$ cat config.mk
export PLATFORM = ihp-sg13g2
export DESIGN_NAME = seq_detector_param
export DESIGN_NICKNAME = d
export VERILOG_FILES = /design/src/rtl/seq_detector_param.sv
export SDC_FILE = /design/constraint.sdc
export NUM_CORES = 1
export LEC_CHECK = 0
export ABC_AREA = 1
export ABC_CLOCK_PERIOD_IN_PS = 1650
export BUFFER_PORTS_ARGS = -buffer_cell sg13g2_buf_2
export CAP_MARGIN = 20
export CORE_MARGIN = 24
export CORE_UTILIZATION = 57
export DETAILED_ROUTE_END_ITERATION = 10
export PLACE_DENSITY = 0.86
export SETUP_SLACK_MARGIN = 0.3
export SYNTH_ARGS = -nofsm -noshare
export SYNTH_HDL_FRONTEND = slang
export SYNTH_SLANG_ARGS = --single-unit
$ cat constraint.sdc
create_clock -name clk -period 1.65 [get_ports clk]
set_clock_uncertainty 0.1 [all_clocks]
set_input_delay 0.165 -clock clk [delete_from_list [all_inputs] [get_ports clk]]
set_output_delay 0.165 -clock clk [all_outputs]
set_load 0.03 [all_outputs]
$ cat src/rtl/seq_detector_param.sv
// Serial pattern detector with a runtime-programmable pattern (1..MAX_LEN bits),
// overlap control, a same-cycle Mealy match, a registered Moore match and a saturating match counter.
module seq_detector_param #(
    parameter int                 MAX_LEN     = 8,
    parameter int                 LEN_W       = $clog2(MAX_LEN + 1),
    parameter int                 CNT_W       = 8,
    parameter logic [MAX_LEN-1:0] RST_PATTERN = 8'b0000_1101,
    parameter int                 RST_LEN     = 4,
    parameter logic               RST_OVERLAP = 1'b1
) (
    input  logic               clk,
    input  logic               reset,
    input  logic               in_valid,
    input  logic               in_seq,
    input  logic               cfg_load,
    input  logic [MAX_LEN-1:0] cfg_pattern,
    input  logic [LEN_W-1:0]   cfg_len,
    input  logic               cfg_overlap,
    input  logic               count_clr,
    output logic               mealy_Y,
    output logic               moore_Y,
    output logic [CNT_W-1:0]   match_count
);

    localparam logic [LEN_W-1:0] MAX_LEN_L = LEN_W'(MAX_LEN);
    localparam logic [CNT_W-1:0] CNT_MAX   = {CNT_W{1'b1}};

    logic [MAX_LEN-1:0] pattern_r;
    logic [LEN_W-1:0]   len_r;
    logic               ovl_r;
    // The oldest bit of the window is never compared again, so only MAX_LEN-1 bits are kept.
    logic [MAX_LEN-2:0] hist_r;
    logic [LEN_W-1:0]   fill_r;

    logic [MAX_LEN-1:0] hist_n_s;
    logic [MAX_LEN-1:0] mask_s;
    logic               accept_s;
    logic               fill_ok_s;
    logic               bits_ok_s;
    logic               match_s;
    logic [LEN_W-1:0]   fill_inc_s;
    logic [LEN_W-1:0]   fill_n_s;
    logic [LEN_W-1:0]   len_clamp_s;

    assign accept_s = in_valid & ~cfg_load;
    assign hist_n_s = {hist_r, in_seq};

    // Match evaluation on the candidate window and next-state fill computation.
    always_comb begin
        mask_s = {MAX_LEN{1'b0}};
        for (int i = 0; i < MAX_LEN; i++) begin
            mask_s[i] = (i < int'(len_r));
        end
        fill_ok_s = ((LEN_W + 1)'(fill_r) + (LEN_W + 1)'(1)) >= (LEN_W + 1)'(len_r);
        bits_ok_s = (((hist_n_s ^ pattern_r) & mask_s) == {MAX_LEN{1'b0}});
        match_s   = accept_s & (len_r != {LEN_W{1'b0}}) & fill_ok_s & bits_ok_s;

        if (fill_r >= len_r) begin
            fill_inc_s = len_r;
        end else begin
            fill_inc_s = fill_r + LEN_W'(1);
        end

        if (match_s && !ovl_r) begin
            fill_n_s = {LEN_W{1'b0}};
        end else begin
            fill_n_s = fill_inc_s;
        end

        if (cfg_len > MAX_LEN_L) begin
            len_clamp_s = MAX_LEN_L;
        end else begin
            len_clamp_s = cfg_len;
        end
    end

    assign mealy_Y = match_s;

    // Configuration registers, detector history/fill and the Moore flag.
    always_ff @(posedge clk or posedge reset) begin
        if (reset) begin
            pattern_r <= RST_PATTERN;
            len_r     <= LEN_W'(RST_LEN);
            ovl_r     <= RST_OVERLAP;
            hist_r    <= {(MAX_LEN - 1){1'b0}};
            fill_r    <= {LEN_W{1'b0}};
            moore_Y   <= 1'b0;
        end else if (cfg_load) begin
            pattern_r <= cfg_pattern;
            len_r     <= len_clamp_s;
            ovl_r     <= cfg_overlap;
            hist_r    <= {(MAX_LEN - 1){1'b0}};
            fill_r    <= {LEN_W{1'b0}};
            moore_Y   <= 1'b0;
        end else if (accept_s) begin
            hist_r    <= hist_n_s[MAX_LEN-2:0];
            fill_r    <= fill_n_s;
            moore_Y   <= match_s;
        end else begin
            hist_r    <= hist_r;
            fill_r    <= fill_r;
            moore_Y   <= moore_Y;
        end
    end

    // Saturating match counter; a clear in the same cycle as a match wins.
    always_ff @(posedge clk or posedge reset) begin
        if (reset) begin
            match_count <= {CNT_W{1'b0}};
        end else if (count_clr) begin
            match_count <= {CNT_W{1'b0}};
        end else if (match_s && (match_count != CNT_MAX)) begin
            match_count <= match_count + CNT_W'(1);
        end else begin
            match_count <= match_count;
        end
    end

endmodule

**Yosys cells after proc, flatten, opt, wreduce, memory -nomap -nowiden**

Index checks and enable logic that the tools add are counted.

- Flip-flop bits (word level): 33
- Logic and storage cells: 47

- Add/sub/neg operators: 3
- $lt $le $gt $ge: 11
- Equal/unequal tests: 1
- Mux-type cells: 11
- Bitwise logic cells: 7
- Reductions and logical operators: 7

Operators by type and width:

| operator | count |
|---|---|
| 2-to-1 mux 4 bit | 5 |
| < comparator 3 x 4 -> 1 bit, first input constant | 4 |
| 2-to-1 mux 8 bit | 2 |
| 2-to-1 mux 7 bit | 2 |
| adder 8 x 1 -> 8 bit, second input constant | 1 |
| bitwise AND 8 bit | 1 |
| logical NOT 8 bit | 1 |
| < comparator 1 x 4 -> 1 bit, first input constant | 2 |
| < comparator 2 x 4 -> 1 bit, first input constant | 2 |
| inequality test 8 bit, second input constant | 1 |
| XOR 8 bit | 1 |
| adder 4 x 1 -> 5 bit, second input constant | 1 |
| greater-or-equal comparator 5 x 4 -> 1 bit | 1 |
| adder 4 x 1 -> 4 bit, second input constant | 1 |
| bitwise AND 1 bit | 4 |
| greater-or-equal comparator 4 bit | 1 |
| > comparator 4 bit, second input constant | 1 |
| nonzero test 2 bit | 2 |
| nonzero test 4 bit | 1 |
| logical AND 1 bit | 2 |
| 2-to-1 mux 1 bit | 2 |
| logical NOT 1 bit | 1 |
| NOT 1 bit | 1 |

**Depth between registers and ports, before layout**

Gate-level depths: netlist (run 1).

- Depth in word-level cells: 9
- Mapped depth: 13
- Mapped depth without buffers: 12

**Least setup slack after synthesis (run 1)**

OpenSTA, ideal clock, no wires.

- Kind: reg-to-reg
- Start point: register match_count[0]
- End point: register match_count[5]
- Setup time: 0.120 ns
- Arrival: 1.091 ns
- Setup slack: 0.339 ns
- Cell stages (with the launch flop): 13
- Clock period less this slack: 1.311 ns
- Cells stage by stage: dfrbpq_1 nand2_2 nor2b_2 nand2_2 nor2b_2 nand2_2 nor2b_1 nand2_1 nand3_1 buf_4 nand2_2 nand2_1 nand2_1

- Cells in the longest elaborated chain, start to end: 3
- Elaborated cells on any way between the ends: 6
- Classes of those cells: add/sub: 1; eq/ne: 1; mux: 2; reduce/logical: 2

RTL lines:

| what | line | text |
|---|---|---|
| start: declaration | 22 | `output logic [CNT_W-1:0] match_count` |
| start signal: assignment | 109 | `match_count <= {CNT_W{1'b0}};` |
| start signal: assignment | 111 | `match_count <= {CNT_W{1'b0}};` |
| start signal: assignment | 113 | `match_count <= match_count + CNT_W'(1);` |
| adder 8 x 1 -> 8 bit or inequality test 8 bit (tied branches) | 113, 112 |  |
| 2-to-1 mux 8 bit or logical AND 1 bit (tied branches) | 112 | `end else if (match_s && (match_count != CNT_MAX)) begin` |
| 2-to-1 mux 8 bit or nonzero test 2 bit (tied branches) | n/a |  |

Several ways; a longest one is shown, not always the timed one. The select of a mux whose other input is x is not followed.
A chain may end at the register's enable or synchronous reset.

**Worst setup path after layout (run 1)**

- Start point: register len_r[2]
- End point: register fill_r[2]

- Cells in the longest elaborated chain, start to end: 8
- Elaborated cells on any way between the ends: 21
- Classes of those cells: order compare: 10; mux: 4; bitwise: 4; reduce/logical: 3

RTL lines:

| what | line | text |
|---|---|---|
| start: declaration | 29 | `logic [LEN_W-1:0] len_r;` |
| start signal: assignment | 83 | `len_r <= LEN_W'(RST_LEN);` |
| start signal: assignment | 90 | `len_r <= len_clamp_s;` |
| < comparator 1 x 4 -> 1 bit (tied with other cells) | 52 | `mask_s[i] = (i < int'(len_r));` |
| bitwise AND 8 bit or bitwise AND 1 bit (tied branches) | 55, 56 |  |
| logical NOT 8 bit or bitwise AND 1 bit (tied branches) | 55, 56 |  |
| bitwise AND 1 bit | 56 | `match_s = accept_s & (len_r != {LEN_W{1'b0}}) & fill_ok_s & bits_ok_s;` |
| logical AND 1 bit | 64 | `if (match_s && !ovl_r) begin` |
| 2-to-1 mux 4 bit (*) | 64 |  |
| 2-to-1 mux 4 bit (*) | 95 | `end else if (accept_s) begin` |
| 2-to-1 mux 4 bit (*) | 88 | `end else if (cfg_load) begin` |
| end signal: assignment | 86 | `fill_r <= {LEN_W{1'b0}};` |
| end signal: assignment | 93 | `fill_r <= {LEN_W{1'b0}};` |
| end signal: assignment | 97 | `fill_r <= fill_n_s;` |
| end: declaration | 33 | `logic [LEN_W-1:0] fill_r;` |

Mark *: on every way between the ends. The rest lies on a longest branch, timed or not. The select of a mux whose other input is x is not followed.

==> results of run 1 <==
-- cell usage after synthesis, types with 4 or more instances --
cell type   n  area [um2]
a21oi_1     9        81.6
dfrbpq_1   33        1620
inv_1      19         103
mux2_1      4        72.6
nand2_1    57         414
nand2_2     7        76.2
nand3_1    16         145
nor2_1     25         181
nor3_1      8        72.6
o21ai_1    19         172
xor2_1      5        72.6
-- registers in the layout, indices dropped and copies added, names as in the netlist --
name	cells
ovl_r	1
len_r	4
fill_r	4
hist_r	7
match_count	8
moore_Y	1
pattern_r	8
-- area by class of cell --
class                           count  area [um2]
Clock buffer                        9         131
Clock inverter                      7        38.1
Fill cell                         260        1440
Inverter                           24         171
Multi-Input combinational cell    166        1520
Sequential cell                    33        1630
Timing Repair Buffer               57         546
-- critical path, cell delays in order (launching register included) --
cell	delay (ns)
dfrbpq_2	0.20
inv_4	0.03
nor2_2	0.10
nand2_2	0.07
nand2_2	0.04
nand2_2	0.05
nor2_2	0.06
nand2_2	0.05
nor2_2	0.07
buf_2	0.08
buf_1	0.06
nand3_1	0.16
nand3_1	0.10
nand2_1	0.07
-- metal layers --
layer / vias up / GRT usage [%] / share of wire, %
Metal3: 29 / 8.69 / 42
Metal4: 0 / 0 / 2.2
Metal2: 684 / 14.3 / 56
Metal5: - / 0 / 0
Metal1: 884 / - / -
-- logic make-up (layout without fill, tap and decap cells) --
| logic type | count (synthesis) | count (layout) | synth area share, % |
|---|---|---|---|
| and+or+nand+nor | 123 | 123 | 29.8 |
| DFF | 33 | 33 | 48.7 |
| AOI/OAI and AO/OA | 31 | 31 | 8.68 |
| buffers and inverters | 29 | 97 | 7.15 |
| xor gates and xnor gates | 8 | 8 | 3.50 |
| muxes | 4 | 4 | 2.18 |
-- through the flow --
step	utilization (%)	area (um2)	cells	setup slack (ns)	total power, mW
finish	73.7	4040	296	0.297	1.83
global placement	65.2	3570	262	0.282	1.38
detailed placement	65.2	3570	262	0.240	1.39
CTS	71.9	3940	292	0.287	1.81
floorplan	-	3320	228	0.339	1.33
global route	73.7	4040	296	0.169	1.91
-- power breakdown --
part           switching [mW]  internal [mW]  total (mW)
Clock                   0.188          0.212       0.400
Combinational           0.143          0.107       0.250
Sequential             0.0339           1.14        1.18
-- how the worst min path moves through the flow --
stage / endpoint / cells past startpoint
global route: len_r[1] / 3
finish: len_r[1] / 3
global placement: hist_r[6] / 2
detailed placement: match_count[7] / 2
floorplan: len_r[2] / 1
CTS: len_r[1] / 3
-- timing repair --
action | 4_1_cts | 5_1_grt
setup endpoints to repair | 8 | 13
hold buffers | 6 | 1
setup buffers | 8 | 3
resized for setup | 14 | 19
pin swaps | 8 | 15
hold endpoints to repair | 6 | 1
==> results.json, run 1 <==
{
  "status": "finished clean",
  "max_freq_ghz": 0.739,
  "synth_flop_cell": "dfrbpq_1",
  "worstPathArrival_ns": 1.35,
  "power_density_mw_per_mm2": 453,
  "synth_nets": 247,
  "critPathCapture": "fill_r[2]",
  "final_cell_mix": "nand2_1, buf_2, dfrbpq_1, inv_1, nor2_1",
  "tns_ns": 0,
  "die_w_um": 124,
  "drive_gt1_share_pct": 27.4,
  "ant_nets": 0,
  "totalWireLength_um": 6050,
  "taps": 0,
  "setup_viol": 0,
  "htree_levels": 3,
  "start_util_pct": 60.6,
  "synth.ff_latch_count": 33,
  "reg2reg_from": "len_r[2]",
  "design.portCount": 29,
  "vias": 1597,
  "post-route-period-util_pct": 82.0,
  "r2r_setup_slack_ns": 0.30,
  "track_usage_pct": 5.58,
  "rsz0062_at_grt": "true",
  "worstSetupStartpointType": "register",
  "slew_viol_final": 0,
  "worst-path-max-fanout": 4,
  "dieHeight_um": 124,
  "cts_buffers": 9,
  "drv_fanout": 0,
  "worstMarginPinSlew_ns": 0.307,
  "metal4_length_um": 133,
  "fin_nets": 310,
  "cts_root_buffer": "buf_4",
  "diodes": 0,
  "drt_iter0_drc": 83,
  "dpl.hpwl_um": 4440,
  "worst_r2r_endpoint": "fill_r[2]",
  "grt_max_degree": 9,
  "syn2layout_area_growth_pct": 21.6,
  "max_cap_violations": 0,
  "critPathKind": "register to register",
  "cts_num_sinks": 33,
  "clk_pin_slew_worst_paths_ns": 0.04,
  "grt_pass1_vias": 1653,
  "seq_area_frac_synth_pct": 48.7,
  "drt-metal2-wl_um": 3370,
  "grt_antenna_before_repair": 0,
  "yosysWarnings": 1,
  "dr_wl_metal3_um": 2550,
  "ir_worst_vdd_mv": 7.32,
  "yosysUniqueCellTypes": 25,
  "core-area_mm2": 0.00548,
  "gp_congestion": 0.493,
  "finalHoldViolations": 0,
  "crit_required_ns": 1.65,
  "grt_pass1_wl_um": 9760,
  "cts_tree": "built",
  "critPathCaptureType": "register",
  "portBuffers": 28,
  "worstHoldStart": "cfg_len[1]",
  "critPathLaunch": "len_r[2]",
  "max_slew_margin_pct": 87.8,
  "r2r_cells": 13,
  "clock_path_buffers": 2,
  "leakagePower_nw": 115,
  "clkLatencyLatePin_ns": 0.22,
  "whs_ns": 0.0151,
  "layout_commonest_cell": "nand2_1",
  "syn_inst": 228,
  "vias_per_cell": 5.40,
  "row_count": 19,
  "min_path_type": "primary input to register",
  "drc_errors": 0,
  "gr-total-overflow": 0,
  "dieArea_mm2": 0.0155,
  "avgSynthCellArea_um2": 14.6,
  "min_period_ns": 1.35,
  "firstDrtPassIters": 4,
  "netlist_area_mm2": 0.00332,
  "post_drt_wl_per_cell_um": 20.4
}
No activity file was read; power rests on OpenSTA's default activity.
==> inputs of run 2 (changes only) <==
ABC_CLOCK_PERIOD_IN_PS = 1400   (was 1650)
clock period = 1.4 ns   (was 1.65 ns; I/O delays follow)
==> results.json, run 2 (synthesized netlist as in run 1, its figures left out) <==
{
  "worstSetupStartpointType": "register",
  "grt_pass1_wl_um": 10300,
  "fill_cells": 247,
  "max_cap_violations": 0,
  "drv_fanout": 0,
  "setup_viol": 0,
  "final_cell_mix": "nand2_1, buf_2, buf_1, inv_1, dfrbpq_1",
  "slew_viol_final": 0,
  "grt_pass1_vias": 1728,
  "grt_antenna_before_repair": 0,
  "row_count": 19,
  "ir_worst_vdd_mv": 5.60,
  "finalPower_mw": 2.18,
  "cpPeakStageDelay_ns": 0.20,
  "reg_top3": "match_count x8, pattern_r x8, hist_r x7",
  "critPathKind": "register to output pin",
  "gr-total-overflow": 0,
  "syn2layout_area_growth_pct": 25.2,
  "dieHeight_um": 124,
  "cts_buffers": 9,
  "worst-path-max-fanout": 4,
  "worstPathArrival_ns": 1.12,
  "metal4_length_um": 271,
  "diodes": 0,
  "status": "finished clean",
  "cts_root_buffer": "buf_4",
  "whs_ns": 0.0209,
  "rsz0062_at_grt": "true",
  "dr_wl_metal3_um": 2780,
  "crit_family": "simple AND/OR/NAND/NOR gates",
  "leakagePower_nw": 111,
  "finalHoldViolations": 0,
  "critPathCaptureType": "output pin",
  "max_freq_ghz": 0.737,
  "design.portCount": 29,
  "place_inst": 265,
  "min_period_ns": 1.36,
  "htree_levels": 3,
  "totalWireLength_um": 6340,
  "path_buf_inv": 5,
  "post_drt_wl_per_cell_um": 20.5,
  "core-area_mm2": 0.00548,
  "track_usage_pct": 6.04,
  "cts_tree": "built",
  "drt-metal2-wl_um": 3260,
  "min_path_type": "primary input to register",
  "clock_path_buffers": 2,
  "crit_chain": "inv_4, nor2_2, buf_1, buf_1, o21ai_1, nand2_1, nand2_2, nor2_2, nand2_2, inv_4, buf_8",
  "dieArea_mm2": 0.0155,
  "final-instance-count-excl-fill": 309,
  "max_slew_margin_pct": 88.8,
  "place_ws_ns": 0.0462,
  "drt_iter0_drc": 128,
  "ant_nets": 0,
  "fin_ws_ns": 0.0438,
  "finalInstanceArea_mm2": 0.00416,
  "drc_errors": 0,
  "portBuffers": 28,
  "vias": 1718,
  "crit_required_ns": 1.16,
  "firstDrtPassIters": 4,
  "worstMarginPinSlew_ns": 0.281,
  "die_w_um": 124,
  "start_util_pct": 60.6,
  "vias_per_cell": 5.56,
  "dpl.hpwl_um": 4600,
  "gp_congestion": 0.494,
  "power_density_mw_per_mm2": 523,
  "cts_num_sinks": 33,
  "clk_pin_slew_worst_paths_ns": 0.04,
  "taps": 0,
  "drive_gt1_share_pct": 24.9,
  "layout_commonest_cell": "nand2_1",
  "placed_area_mm2": 0.00361,
  "fin_nets": 323,
  "grt_max_degree": 9,
  "slowest_stage": "dfrbpq_2",
  "post-route-period-util_pct": 96.9,
  "clkLatencyLatePin_ns": 0.22
}
## run 2: changes by cell type in the layout (fill, tap and decap cells not counted)
cell / before / now
dfrbpq_1: 24 / 23
nand2_1: 49 / 54
nor2_1: 21 / 22
nor2_2: 6 / 5
nand2_2: 15 / 10
buf_2: 29 / 30
dlygate4sd3_1: 7 / 12
dfrbpq_2: 9 / 10
buf_1: 20 / 27
## run 2: per-layer routing
metal	track usage (%)	vias to the layer above	part of all wire, %
Metal1	-	916	-
Metal2	15.6	758	51
Metal3	9.19	41	44
Metal4	0.179	3	4.3
Metal5	0	-	0.30
## run 2: final cells by class
class	count	area (um2)	share of cell area [%]
Clock buffer	9	131	3.14
Sequential cell	33	1630	39.3
Timing Repair Buffer	70	688	16.5
Clock inverter	7	38.1	0.916
Inverter	24	171	4.10
Multi-Input combinational cell	166	1500	36.0
## run 2: power by group
| group | internal (mW) | total (mW) | switching (mW) |
|---|---|---|---|
| clock network | 0.250 | 0.481 | 0.231 |
| logic | 0.137 | 0.309 | 0.172 |
| registers | 1.35 | 1.39 | 0.0374 |
| total | 1.73 | 2.18 | 0.440 |
## run 2: stage by stage
step	setup TNS, ns	util [%]
6_report	0	75.9
5_1_grt	-0.262	75.9
4_1_cts	0	74.5
3_5_place_dp	0	65.8
3_3_place_gp	0	65.8
2_1_floorplan	0	-
## run 2: worst register-to-register path: stages (launching register included)
cell and delay (ns):
dfrbpq_2 0.20, inv_4 0.03, nor2_2 0.08, buf_1 0.09, buf_1 0.07, o21ai_1 0.05
nand2_1 0.05, nand2_2 0.06, nor2_2 0.07, buf_1 0.08, nand3_1 0.10, buf_2 0.14
nand3_1 0.05, nand2_1 0.05
## run 2: final timing paths
kind	start	to	slack, ns	depth (start not counted)
worst max-delay path	len_r[2]	mealy_Y	0.04	11
worst min-delay path	in_seq	hist_r[0]	0.02	3
worst max register to register	len_r[2]	match_count[4]	0.06	13
worst min register to register	hist_r[6]	hist_r[6]	0.20	2
max in group asynchronous	reset	pattern_r[7]	0.74	3
min in group asynchronous	reset	match_count[4]	0.17	2
## run 2: what timing repair did
item,CTS,global route
hold buffers,11,1
endpoints found under the hold margin,11,1
setup endpoints to repair,14,14
pin swaps,16,11
gates resized for setup,14,9
setup buffers,11,5
==> inputs of run 3 (changes only) <==
CORE_MARGIN = 25   (was 24)
PLACE_DENSITY = 0.92   (was 0.86)
==> results.json, run 3 (synthesized netlist as in run 1, its figures left out) <==
{
  "status": "complete, but fails checks",
  "violations": "setup timing",
  "clk_pin_slew_worst_paths_ns": 0.04,
  "grt_pass1_wl_um": 10400,
  "worstMarginPinSlew_ns": 0.221,
  "dieArea_mm2": 0.0160,
  "clkLatencyLatePin_ns": 0.23,
  "seqPwrFrac_pct": 63.9,
  "finalHoldViolations": 0,
  "rsz0062_at_grt": "true",
  "grt-busiest-layer": "Metal2",
  "place_ws_ns": 0.0663,
  "tns_ns": -0.0191,
  "die_w_um": 126,
  "drv_fanout": 0,
  "r2r_cells": 13,
  "drt_iter0_drc": 145,
  "critPathCapture": "mealy_Y",
  "core-area_mm2": 0.00545,
  "taps": 0,
  "gp_congestion": 0.498,
  "cts_root_buffer": "buf_4",
  "vias": 1750,
  "worstSetupStartpointType": "register",
  "ant_nets": 0,
  "power_density_mw_per_mm2": 527,
  "critPathCaptureType": "output pin",
  "swShare_pct": 20.5,
  "cts_num_sinks": 33,
  "row_count": 19,
  "max_freq_ghz": 0.705,
  "drc_errors": 0,
  "worst-path-max-fanout": 6,
  "setup_viol": 1,
  "diodes": 0,
  "critPathKind": "register to output pin",
  "layout_commonest_cell": "nand2_1",
  "place_inst": 267,
  "htree_levels": 3,
  "final_cell_mix": "nand2_1, buf_2, inv_1, dfrbpq_1, nor2_1",
  "post_drt_wl_per_cell_um": 22.3,
  "fin_nets": 316,
  "grt_antenna_before_repair": 0,
  "gr-total-overflow": 0,
  "worstPathArrival_ns": 1.18,
  "critPathLaunch": "fill_r[1]",
  "clock_path_buffers": 2,
  "leakagePower_nw": 115,
  "max_slew_margin_pct": 91.2,
  "reg2reg_from": "len_r[2]",
  "ir_worst_vdd_mv": 9.18,
  "dpl.hpwl_um": 4820,
  "reg_top3": "match_count x8, pattern_r x8, hist_r x7",
  "design.portCount": 29,
  "dieHeight_um": 126,
  "clkPwrFrac_pct": 22.4,
  "metal4_usage_pct": 0.117,
  "slew_viol_final": 0,
  "firstDrtPassIters": 4,
  "p_int_mw": 1.72,
  "cts_tree": "built",
  "grt_max_degree": 9,
  "crit_required_ns": 1.16,
  "holdPathStages": 3,
  "grt_use_metal3_pct": 8.40,
  "drive_gt1_share_pct": 23.2,
  "start_util_pct": 61.0,
  "fin_ws_ns": -0.0191,
  "track_usage_pct": 5.99,
  "final-instance-count-excl-fill": 302,
  "p_sw_mw": 0.445,
  "max_cap_violations": 0,
  "cts_buffers": 9,
  "portBuffers": 28,
  "vias_per_cell": 5.79,
  "min_path_type": "primary input to register",
  "grtUsagemetal2_pct": 16.4,
  "post-route-period-util_pct": 101,
  "syn2layout_area_growth_pct": 23.8,
  "min_period_ns": 1.42,
  "r2r_setup_slack_ns": 0.03,
  "grt_pass1_vias": 1702,
  "worst_r2r_endpoint": "match_count[5]",
  "comb_power_share_pct": 13.7,
  "totalWireLength_um": 6740
}
==> run 3: routing by layer <==
metal   part of all wire, %  up-vias  routed length, um
Metal1                    -      896                  -
Metal2                   54      767               3620
Metal3                   40       84               2710
Metal4                  5.8        3                391
Metal5                 0.24        -                 16
==> run 3: timing repair <==
item                       CTS  global route
hold endpoints to repair     9             4
pin swaps                   17             4
setup buffers                4             2
setup endpoints to repair   14            17
gates resized for setup     12             5
cloned                       0             0
hold buffers                 9             4
==> run 3: stage by stage <==
stage          power (mW)  cell area (um2)  hold WS (ns)  utilization (%)
6_report             2.17             4110        0.0278             75.5
5_1_grt              2.26             4110        0.0207             75.5
4_1_cts              2.16             4010       0.00427             73.6
3_5_place_dp         1.65             3620         0.179             66.5
3_3_place_gp         1.64             3620         0.175             66.5
2_1_floorplan        1.57             3330         0.114                -
==> run 3: layout make-up <==
class	count	area [um2]
Clock buffer	9	131
Fill cell	233	1330
Timing Repair Buffer	63	660
Inverter	24	167
Sequential cell	33	1630
Multi-Input combinational cell	166	1490
Clock inverter	7	38.1
==> run 3: worst min-delay path by stage <==
stage	slack (ns)	start	to
2_1_floorplan	0.11	cfg_len[2]	len_r[2]
3_3_place_gp	0.18	cfg_pattern[2]	pattern_r[2]
3_5_place_dp	0.18	cfg_pattern[0]	pattern_r[0]
4_1_cts	0.004	cfg_pattern[4]	pattern_r[4]
5_1_grt	0.02	in_seq	hist_r[0]
6_report	0.03	cfg_load	len_r[2]
==> run 3: worst max-delay path, cell delays in order (launching register included) <==
cell	delay [ns]
dfrbpq_2	0.22
nand2_2	0.09
xnor2_1	0.15
nor2_1	0.06
a21oi_1	0.07
nand2_1	0.10
nand2_2	0.07
nand2_2	0.07
inv_4	0.04
buf_8	0.08
==> run 3: power by group through the flow <==
stage | clock, mW | sequential, mW | combinational (mW)
floorplan | 0 | 1.40 | 0.172
finish | 0.486 | 1.39 | 0.296
global route | 0.535 | 1.39 | 0.329
global placement | 0 | 1.39 | 0.247
CTS | 0.490 | 1.39 | 0.279
detailed placement | 0 | 1.40 | 0.253
